### src/rtl/zircon_led_pkg.sv
// zircon_led_pkg: shared state encoding and default sizing for the LED shift-register driver.
package zircon_led_pkg;
    typedef enum logic [1:0] {IDLE, SETUP, HIGH, LATCH} state_t;
    localparam int DEF_DATA_W  = 8;
    localparam int DEF_CLK_DIV = 4;
    localparam int DEF_PWM_W   = 8;
endpackage

### src/rtl/zircon_led_pwm.sv
// zircon_led_pwm: free-running PWM counter and compare giving the LED output-enable window.
module zircon_led_pwm #(
    parameter int PWM_W = 8
) (
    input  logic             clk,
    input  logic             rst,
    input  logic [PWM_W-1:0] brightness,
    output logic             on
);
    logic [PWM_W-1:0] cnt_q, cnt_d;
    always_comb cnt_d = cnt_q + PWM_W'(1);
    assign on = cnt_q < brightness;
    always_ff @(posedge clk or posedge rst) begin
        if (rst) cnt_q <= '0;
        else     cnt_q <= cnt_d;
    end
endmodule

### src/rtl/zircon_led_shifter.sv
// zircon_led_shifter: serialises the LED word MSB-first into a 74HC595 chain and drives its latch/OE.
// Define ZIRCON_LED_PWM_EN to dim the chain through ser_oe_n using the brightness input.
module zircon_led_shifter
    import zircon_led_pkg::*;
#(
    parameter int DATA_W  = DEF_DATA_W,
    parameter int CLK_DIV = DEF_CLK_DIV,
    parameter int PWM_W   = DEF_PWM_W
) (
    input  logic              csi_clk,
    input  logic              rsi_reset,
    input  logic [DATA_W-1:0] led_data,
    input  logic [PWM_W-1:0]  brightness,
    output logic              ser_data,
    output logic              ser_clk,
    output logic              ser_latch,
    output logic              ser_oe_n,
    output logic              busy,
    output logic              frame_done
);
    localparam int DIV_W = CLK_DIV > 1 ? $clog2(CLK_DIV) : 1;
    localparam int CNT_W = DATA_W > 1 ? $clog2(DATA_W) : 1;

    state_t            state_q, state_d;
    logic [DIV_W-1:0]  div_q, div_d;
    logic [CNT_W-1:0]  bit_cnt_q, bit_cnt_d;
    logic [DATA_W-1:0] shift_q, shift_d, shadow_q, shadow_d;
    logic              sent_once_q, sent_once_d;
    logic              ser_data_q, ser_data_d, ser_clk_q, ser_clk_d;
    logic              ser_latch_q, ser_latch_d, oe_n_q, oe_n_d, frame_done_q, frame_done_d;
    logic              tick, pending, oe_on;

    assign tick    = div_q == DIV_W'(CLK_DIV - 1);
    assign pending = (led_data != shadow_q) || !sent_once_q;

`ifdef ZIRCON_LED_PWM_EN
    zircon_led_pwm #(.PWM_W(PWM_W)) u_pwm (
        .clk        (csi_clk),
        .rst        (rsi_reset),
        .brightness (brightness),
        .on         (oe_on)
    );
`else
    logic unused_brightness;
    assign unused_brightness = ^brightness;
    assign oe_on = 1'b1;
`endif

    always_comb begin
        state_d      = state_q;
        div_d        = div_q + DIV_W'(1);
        bit_cnt_d    = bit_cnt_q;
        shift_d      = shift_q;
        shadow_d     = shadow_q;
        sent_once_d  = sent_once_q;
        ser_data_d   = ser_data_q;
        ser_clk_d    = ser_clk_q;
        ser_latch_d  = ser_latch_q;
        frame_done_d = 1'b0;
        // Enable is held off until the chain has been loaded at least once.
        oe_n_d       = !(sent_once_q && oe_on);
        unique case (state_q)
            IDLE: begin
                div_d = '0;
                if (pending) begin
                    shift_d    = led_data;
                    shadow_d   = led_data;
                    ser_data_d = led_data[DATA_W-1];
                    bit_cnt_d  = '0;
                    state_d    = SETUP;
                end
            end
            SETUP: if (tick) begin
                div_d     = '0;
                ser_clk_d = 1'b1;
                state_d   = HIGH;
            end
            HIGH: if (tick) begin
                div_d     = '0;
                ser_clk_d = 1'b0;
                if (bit_cnt_q == CNT_W'(DATA_W - 1)) begin
                    ser_latch_d = 1'b1;
                    state_d     = LATCH;
                end else begin
                    shift_d    = shift_q << 1;
                    ser_data_d = shift_q[DATA_W-2];
                    bit_cnt_d  = bit_cnt_q + CNT_W'(1);
                    state_d    = SETUP;
                end
            end
            LATCH: if (tick) begin
                div_d        = '0;
                ser_latch_d  = 1'b0;
                sent_once_d  = 1'b1;
                frame_done_d = 1'b1;
                state_d      = IDLE;
            end
            default: state_d = IDLE;
        endcase
    end

    always_ff @(posedge csi_clk or posedge rsi_reset) begin
        if (rsi_reset) begin
            state_q      <= IDLE;
            div_q        <= '0;
            bit_cnt_q    <= '0;
            shift_q      <= '0;
            shadow_q     <= '0;
            sent_once_q  <= 1'b0;
            ser_data_q   <= 1'b0;
            ser_clk_q    <= 1'b0;
            ser_latch_q  <= 1'b0;
            oe_n_q       <= 1'b1;
            frame_done_q <= 1'b0;
        end else begin
            state_q      <= state_d;
            div_q        <= div_d;
            bit_cnt_q    <= bit_cnt_d;
            shift_q      <= shift_d;
            shadow_q     <= shadow_d;
            sent_once_q  <= sent_once_d;
            ser_data_q   <= ser_data_d;
            ser_clk_q    <= ser_clk_d;
            ser_latch_q  <= ser_latch_d;
            oe_n_q       <= oe_n_d;
            frame_done_q <= frame_done_d;
        end
    end

    assign ser_data   = ser_data_q;
    assign ser_clk    = ser_clk_q;
    assign ser_latch  = ser_latch_q;
    assign ser_oe_n   = oe_n_q;
    assign busy       = state_q != IDLE;
    assign frame_done = frame_done_q;
endmodule

### config.mk
export PLATFORM = asap7
export DESIGN_NAME = zircon_led_shifter
export DESIGN_NICKNAME = d
export VERILOG_FILES = /design/src/rtl/zircon_led_pkg.sv /design/src/rtl/zircon_led_pwm.sv /design/src/rtl/zircon_led_shifter.sv
export SDC_FILE = /design/constraint.sdc
export NUM_CORES = 1
export LEC_CHECK = 0
export BUFFER_PORTS_ARGS = -buffer_cell BUFx2_ASAP7_75t_R
export CAP_MARGIN = 10
export CORE_ASPECT_RATIO = 1.25
export CORE_MARGIN = 1.2
export CORE_UTILIZATION = 55
export CORNER = TC
export DETAILED_ROUTE_END_ITERATION = 10
export PLACE_DENSITY = 0.76
export SLEW_MARGIN = 15
export SYNTH_ARGS = -nofsm -noshare
export SYNTH_HDL_FRONTEND = slang
export SYNTH_SLANG_ARGS = --single-unit
### constraint.sdc
# times in ps, capacitances in fF
create_clock -name csi_clk -period 377 [get_ports csi_clk]
set_input_delay 75.4 -clock csi_clk [delete_from_list [all_inputs] [get_ports csi_clk]]
set_output_delay 75.4 -clock csi_clk [all_outputs]
set_load 2 [all_outputs]
==> results of run 1 <==
==> power groups by stage <==
stage | combinational [mW] | sequential [mW] | clock, mW
floorplan | 0.167 | 0.172 | 0
global placement | 0.185 | 0.174 | 0
detailed placement | 0.188 | 0.176 | 0
CTS | 0.188 | 0.173 | 0.0428
global route | 0.198 | 0.175 | 0.0450
finish | 0.188 | 0.173 | 0.0425
==> cell type report <==
type / instances / area share, %
Sequential cell: 28 / 41.0
Tie cell: 28 / 4.73
Inverter: 13 / 2.20
Multi-Input combinational cell: 94 / 39.4
Tap cell: 50 / 5.63
Clock buffer: 4 / 1.52
Timing Repair Buffer: 19 / 5.57
==> per-stage QoR <==
step / hold slack, ps / instance area (um^2) / utilization (%) / power, mW / std cells
global placement: 55.7 / 25.5 / 67.9 / 0.360 / 232
global route: 37.1 / 25.9 / 69.0 / 0.418 / 236
detailed placement: 56.5 / 25.5 / 67.9 / 0.364 / 232
floorplan: 51.6 / 23.1 / - / 0.339 / 168
finish: 38.9 / 25.9 / 69.0 / 0.403 / 236
CTS: 37.8 / 25.9 / 69.0 / 0.404 / 236
==> synth_stat cells, types with 2 or more instances <==
master and n:
OAI22x1_ASAP7_75t_R 3, BUFx2_ASAP7_75t_R 3, DFFASRHQNx1_ASAP7_75t_R 28, OA21x2_ASAP7_75t_R 12, BUFx6f_ASAP7_75t_R 2, NOR2x1_ASAP7_75t_R 3
OR4x1_ASAP7_75t_R 4, AND2x2_ASAP7_75t_R 3, INVx1_ASAP7_75t_R 13, XNOR2x2_ASAP7_75t_R 5, OAI21x1_ASAP7_75t_R 4, AO21x1_ASAP7_75t_R 4
OR3x1_ASAP7_75t_R 9, AND4x2_ASAP7_75t_R 6, AOI21x1_ASAP7_75t_R 8, XNOR2x1_ASAP7_75t_R 2, NAND2x1_ASAP7_75t_R 16, OA211x2_ASAP7_75t_R 2
AND3x1_ASAP7_75t_R 2, OR5x1_ASAP7_75t_R 2
==> how the worst min path moves through the flow <==
stage,startpoint,end,slack (ps),cells after the start
finish,rsi_reset,div_q[0],39,2
global route,rsi_reset,div_q[1],37,2
CTS,rsi_reset,div_q[0],38,2
detailed placement,sent_once_q,ser_oe_n,56,0
global placement,sent_once_q,ser_oe_n,56,0
floorplan,sent_once_q,ser_oe_n,52,0
==> registers in the layout, indices dropped and copies added (netlist names) <==
| register | count |
|---|---|
| ser_latch | 1 |
| state_q | 2 |
| bit_cnt_q | 3 |
| shadow_q | 8 |
| sent_once_q | 1 |
| ser_oe_n | 1 |
| ser_clk | 1 |
| shift_q | 7 |
| ser_data | 1 |
| div_q | 2 |
| frame_done | 1 |
==> cells in the final DEF (no fill, tap or decap), types with 5 or more instances in the layout <==
master and instances:
INVx1_ASAP7_75t_R 13, AOI21x1_ASAP7_75t_R 8, XNOR2x2_ASAP7_75t_R 5, AND4x2_ASAP7_75t_R 6, NAND2x1_ASAP7_75t_R 16, OA21x2_ASAP7_75t_R 12, DFFASRHQNx1_ASAP7_75t_R 28, BUFx2_ASAP7_75t_R 18
OR3x1_ASAP7_75t_R 9, TIEHIx1_ASAP7_75t_R 28
==> logic make-up after synthesis <==
family | share of synthesized area (%)
AND/OR/NAND/NOR | 22.7
AO/OA/AOI/OAI | 17.8
flip-flops | 48.4
buffers and inverters | 4.92
XOR/XNOR | 5.98
other | 0.199
==> per-layer routing <==
layer  wire, um  vias up  track usage, %
M2          118      804            12.2
M5           12        0            2.54
M1            -      545               -
M6            0        0               0
M7            0        -               0
M3          206       74            13.8
M4           27       10            1.48
==> critical path, cell delays in order, from the launching register on <==
cell	delay, ps
DFFASRHQNx1_ASAP7_75t_R	89
AND2x2_ASAP7_75t_R	37
INVx1_ASAP7_75t_R	13
BUFx3_ASAP7_75t_R	29
BUFx2_ASAP7_75t_R	27
==> out/metrics.sh, run 1 <==
NUMBER_OF_BUFFERS_ADDED_TO_FIX_HOLD_VIOLATIONS_AFTER_CTS=0
WORSTSETUPSTARTPOINTTYPE='register'
RSZ0062_AT_GRT='false'
FINAL_HOLD_VIOLATIONS=0
PEAKVDDDROP_mV=6.60
PATH_CLK_SLEW_PS=45
CTS_BUFFERS=3
SYN_WARNINGS=1
SYN_AREA_PER_CELL_UM2=0.156
CRITICAL_PATH.ENDPOINT_TYPE='output pin'
POWER_DENSITY_nW_PER_UM2=15600
MAXSLEWHEADROOM_PCT=65.9
FINAL_LAYOUT_SIZE_SUFFIX_GT1_SHARE_PCT=31.2
SETUP-VIOLATIONS-FINAL=0
SHARE_CLK_OF_TOTAL_POWER_PCT=10.5
SETUP.REG_TO_REG.WORST_SLACK_PS=57
OVERFLOW=0
WORST-R2R-CELL-COUNT=5
SEQCELLAREA_UM2=10.6
CTS_RESIZED=0
POST_SYNTHESIS_CELL_TYPE_WITH_THE_LARGEST_COMBINED_AREA='DFFASRHQNx1_ASAP7_75t_R'
TIMING.CRITICAL_PATH.TO='busy'
YS_DOMINANT_REG_CELL='DFFASRHQNx1_ASAP7_75t_R'
DETAILEDPLACE.WORSTSLACK_PS=45.5
AREA_ENCLOSED_BY_THE_DIE_BOUNDARY_UM2=76.1
IO_PINS=24
SWSHARE_PCT=38.3
WORST-PATH-MAX-FANOUT=11
AREA_OF_THE_CORE_REGION_UM2=37.5
H_TREE_LVLS=1
CRIT_PATH_START='state_q[0]'
CRITICAL_PATH_REQUIRED_PS=302
DIE_H_UM=9.46
SYNTH-SEQ-CELLS=28
CLOCK_PATH_BUFFERS=2
MAX_SLEW.WORST_PIN.SLEW_PS=109
FINALCRITPERIODSHARE_PCT=86.2
LAYOUT_SETUP_WS_PS=52.2
LARGEST_NET_DEGREE_AT_THE_START_OF_GLOBAL_ROUTING=18
CAP_VIOLATIONS=0
CLOCK.FMAX_GHz=3.08
STD_CELL_ROWS=25
TIMING.RR.END='bit_cnt_q[2]'
PORT_BUFFERS=15
FILL_CELL_TOTAL_OF_THE_FINISHED_LAYOUT=207
HP-CLASS='in -> async'
CRIT_ARRIVAL_PS=249
WORSTSETUPPATHTYPE='reg -> out'
P_LEAK_nW=16.2
POWER.SHARE.COMBINATIONAL_PCT=46.6
OUTCOME='finished clean'
TIMING.FINAL.CRIT_PERIOD_PS=325
SYNTH_AREA_UM2=21.9
ASYNC_FLOP_SHARE_PCT=100
MULTIINPUTGATEAREA_UM2=10.2
INSERTION_DELAY_PS=52
CLOCK-SKEW-FINAL_PS=5.22
VIAS_PER_CELL=6.07
NET-SWITCHING-POWER_mW=0.154
AREAGROWTHSYNTHTOFINISH_PCT=18.1
SLEW_VIOL_FINAL=0
FINAL.SETUP.TNS_PS=0
YS_TOP_CELLS_BY_AREA='DFFASRHQNx1_ASAP7_75t_R (48%), NAND2x1_ASAP7_75t_R (6.4%), OA21x2_ASAP7_75t_R (5.6%)'
GRT.TOTAL_USAGE_PCT=6.22
REMAINING_DRC_ERRORS=0
INITIAL_STANDARD_CELL_UTILIZATION_OF_THE_CORE_PCT=58.4
DPL.HPWL_UM=281
POSTROUTEANTENNANETS=0
DETAIL_ROUTE.ITER0.VIOLATIONS=50
YOSYSSEQAREASHARE_PCT=48.4
POST_SYNTH_INST_COUNT=141
P_INT_mW=0.249
CTS.SINKS=28
DETAILROUTE.VIA_COUNT=1433
RR_STARTPOINT='shadow_q[2]'
FINALWEIGHTEDCONGESTION=0.477
GRT_PASS1_WL_UM=620
CTS_ROOT_BUF='BUFx2_ASAP7_75t_R'
GRT_PASS1_VIAS=1382
POWER.SHARE.SEQUENTIAL_PCT=42.8
TOP_AREA_CELL_TYPE_SHARE_OF_THE_NETLIST_AREA_PCT=48.4
FINAL_NET_COUNT=205
SYNTH_CELL_TYPES=30
HORIZ_DIE_DIM_UM=8.05
ANTENNA_CELLS=0
POST_CTS.REPAIR.SETUP_BUFFERS=0
ROUTED_WL_UM=363
POST_DRT_WL_PER_CELL_UM=1.54
DETAIL_ROUTE.FIRST_PASS.ITERATIONS=2
TRITONCTS='built'
No activity file was read; power rests on OpenSTA's default activity.
==> run 2: changes to the inputs <==
--- a/config.mk
+++ b/config.mk
@@ -9,10 +9,10 @@
 export CAP_MARGIN = 10
 export CORE_ASPECT_RATIO = 1.25
 export CORE_MARGIN = 1.2
-export CORE_UTILIZATION = 55
+export CORE_UTILIZATION = 51
 export CORNER = TC
 export DETAILED_ROUTE_END_ITERATION = 10
-export PLACE_DENSITY = 0.76
+export PLACE_DENSITY = 0.74
 export SLEW_MARGIN = 15
 export SYNTH_ARGS = -nofsm -noshare
 export SYNTH_HDL_FRONTEND = slang
==> constraint.sdc (replaced) <==
# times in ps, capacitances in fF
create_clock -name csi_clk -period 290 [get_ports csi_clk]
set_input_delay 58 -clock csi_clk [delete_from_list [all_inputs] [get_ports csi_clk]]
set_output_delay 58 -clock csi_clk [all_outputs]
set_load 2 [all_outputs]
==> run 2 against run 1 <==
  * Sequential cell count unchanged
  * Hold slack worse by 24 ps
  * Global-route usage up 0.072 points
  * Non-clock buffer count is 20 higher
  * Combinational power is 56% higher
  * First-iteration DRC count shrank 44%
  * Final cell count increased by 9.3%
  * Final area rose by 7.8%
  * Clock skew up 0.059 ps
  * Total power up 40%
  * Die area is 5.6% higher
  * Sequential share of layout area shrank 3.0 points
  * Critical endpoint is now shift_q[2]
  * Highest routed layer unchanged
==> out/metrics.sh, run 2 (same netlist as run 1, synthesis figures left out) <==
FINALCRITPERIODSHARE_PCT=99.7
POWER_DENSITY_nW_PER_UM2=20200  # +30%
CRITICAL_PATH_REQUIRED_PS=325  # +23 ps
SEQCELLAREA_UM2=10.6  # unchanged
SETUP.REG_TO_REG.WORST_SLACK_PS=0.8  # -57 ps
LARGEST_NET_DEGREE_AT_THE_START_OF_GLOBAL_ROUTING=19  # +1
CLOCK_PATH_BUFFERS=2  # unchanged
INITIAL_STANDARD_CELL_UTILIZATION_OF_THE_CORE_PCT=54.1  # -4.3 points
GRT_PASS1_VIAS=1502  # +8.7%
DETAIL_ROUTE.FIRST_PASS.ITERATIONS=3  # +1
P_LEAK_nW=19.2  # +19%
FINAL_CELL_MIX='DFFASRHQNx1_ASAP7_75t_R (28), TIEHIx1_ASAP7_75t_R (28), BUFx3_ASAP7_75t_R (21)'
CRITICAL_PATH.ENDPOINT_TYPE='register'
FILL_CELL_TOTAL_OF_THE_FINISHED_LAYOUT=223  # +7.7%
AREA_OF_THE_CORE_REGION_UM2=40.6  # +8.0%
CTS.SINKS=28  # unchanged
FINAL.SETUP.TNS_PS=0  # unchanged
M4_WIRELENGTH_UM=27  # unchanged
CTS_ROOT_BUF='BUFx2_ASAP7_75t_R'
TRITONCTS='built'
TIMING.RR.END='shift_q[2]'
LAYOUT.CORE_UTILIZATION_PCT=68.8  # -0.17 points
IO_PINS=24  # unchanged
DETAIL_ROUTE.ITER0.VIOLATIONS=28  # -44%
DETAILROUTE.VIA_COUNT=1526  # +6.5%
CRIT_ARRIVAL_PS=324  # +74 ps
FINALWEIGHTEDCONGESTION=0.472  # -1.0%
FINAL_LAYOUT_SIZE_SUFFIX_GT1_SHARE_PCT=37.9  # +6.7 points
HP-CLASS='in -> async'
PATH_CLK_SLEW_PS=45  # about the same
SETUP-VIOLATIONS-FINAL=0  # unchanged
FINAL_NET_COUNT=225  # +9.8%
WORSTSETUPPATHTYPE='reg -> reg'
RSZ0062_AT_GRT='true'
AREA_AFTER_DPL_UM2=27.0  # +5.8%
REMAINING_DRC_ERRORS=0  # unchanged
STD_CELL_ROWS=26  # +4.0%
DPL.HPWL_UM=312  # +11%
CAP_VIOLATIONS=0  # unchanged
POST_DRT_WL_PER_CELL_UM=1.53  # -0.72%
OVERFLOW=0  # unchanged
GRT.TOTAL_USAGE_PCT=6.30  # +0.072 points
SLEW_VIOL_FINAL=0  # unchanged
AREAGROWTHSYNTHTOFINISH_PCT=27.3
OUTCOME='finished clean'
GRT_PASS1_WL_UM=661  # +6.6%
POSTROUTEANTENNANETS=0  # unchanged
NUMBER_OF_BUFFERS_ADDED_TO_FIX_HOLD_VIOLATIONS_AFTER_CTS=0  # unchanged
ROUTED_WL_UM=394  # +8.5%
DIE_H_UM=9.73  # +2.9%
ANTENNA_CELLS=0  # unchanged
DETAIL_ROUTE.WIRELENGTH.M2_UM=129  # +9.3%
PEAKVDDDROP_mV=8.95  # +36%
INSERTION_DELAY_PS=51  # about the same
FINAL_HOLD_VIOLATIONS=0  # unchanged
MAXSLEWHEADROOM_PCT=66.3  # +0.39 points
CLOCK.FMAX_GHz=3.46
VIAS_PER_CELL=5.91  # -2.6%
WORST-PATH-MAX-FANOUT=5  # -6
CLOCK-SKEW-FINAL_PS=5.28  # +0.0592 ps
PORT_BUFFERS=15  # unchanged
TOP_REGISTER='shadow_q'
MULTIINPUTGATEAREA_UM2=10.2  # +0.57%
MAX_SLEW.WORST_PIN.SLEW_PS=108  # -1.23 ps
LARGEST_REGISTER_FF_COUNT=8  # unchanged
BIGGESTREGSBYFLOPS='shadow_q (8), shift_q (7), bit_cnt_q (3)'
FINISH.INSTANCE_AREA_UM2=27.9  # +7.8%
WORST-R2R-CELL-COUNT=6  # +1
CTS_BUFFERS=3  # unchanged
RR_STARTPOINT='shadow_q[2]'
AREA_ENCLOSED_BY_THE_DIE_BOUNDARY_UM2=80.4  # +5.6%
H_TREE_LVLS=1  # unchanged
HORIZ_DIE_DIM_UM=8.26  # +2.7%
M3ROUTEDLENGTH_UM=223  # +8.3%
WORSTSETUPSTARTPOINTTYPE='register'
TIMING.FINAL.CRIT_PERIOD_PS=289
==> run 2: cell count changes in the layout (fill, tap and decap cells not counted), sizes merged <==
cell / change
BUF: +20
==> run 2: what timing repair did <==
item,in CTS,in global routing
setup buffers,2,2
endpoints found under the setup margin,2,13
hold endpoints to repair,0,0
gates cloned,0,1
pin swaps,1,0
resized for setup,0,3
==> run 2: layout make-up <==
type	count	share of cell area [%]
Inverter	13	2.04
Tap cell	52	5.43
Tie cell	28	4.39
Timing Repair Buffer	39	12.0
Clock buffer	4	1.41
Multi-Input combinational cell	94	36.7
Sequential cell	28	38.0
==> run 2: stage by stage <==
step | total power [mW] | instances | hold slack [ps] | setup WS [ps]
final | 0.563 | 258 | 15.1 | 0.781
after global routing | 0.584 | 258 | 17.9 | -6.98
after CTS | 0.557 | 255 | 16.3 | 0.0894
after detailed placement | 0.497 | 249 | 55.6 | -3.93
after global placement | 0.490 | 249 | 55.9 | -2.57
after floorplan | 0.441 | 168 | 51.6 | 4.65
==> run 2: worst max path at each step <==
| stage | from | end | slack [ps] | cells past startpoint |
|---|---|---|---|---|
| 5_1_grt | shadow_q[2] | shift_q[2] | -7 | 6 |
| 6_report | shadow_q[2] | shift_q[2] | 0.8 | 6 |
| 4_1_cts | state_q[1] | busy | 0.09 | 4 |
| 2_1_floorplan | shadow_q[2] | shift_q[0] | 5 | 6 |
| 3_5_place_dp | led_data[7] | shift_q[0] | -4 | 7 |
| 3_3_place_gp | led_data[7] | shift_q[0] | -3 | 7 |
==> run 2: worst max-delay path, cell delays in order, from the launching register on <==
cell and delay [ps]:
DFFASRHQNx1_ASAP7_75t_R 80, AND2x4_ASAP7_75t_R 28, OR5x1_ASAP7_75t_R 45, OR4x2_ASAP7_75t_R 56, BUFx3_ASAP7_75t_R 30, AND4x2_ASAP7_75t_R 21
AOI21x1_ASAP7_75t_R 12
==> run 2: layer usage <==
metal	GRT usage, %	part of all wire, %	up-vias
M2	12.0	33	851
M7	0	0	-
M6	0	0	0
M1	-	-	584
M4	1.40	6.9	11
M3	14.5	57	80
M5	2.11	3.3	0
==> run 2: where the power goes <==
group	leakage, nW	switching, mW	internal [mW]
logic	13.8	0.138	0.156
registers	4.93	0.0398	0.175
clock network	0.443	0.0328	0.0223
total	19.2	0.210	0.353
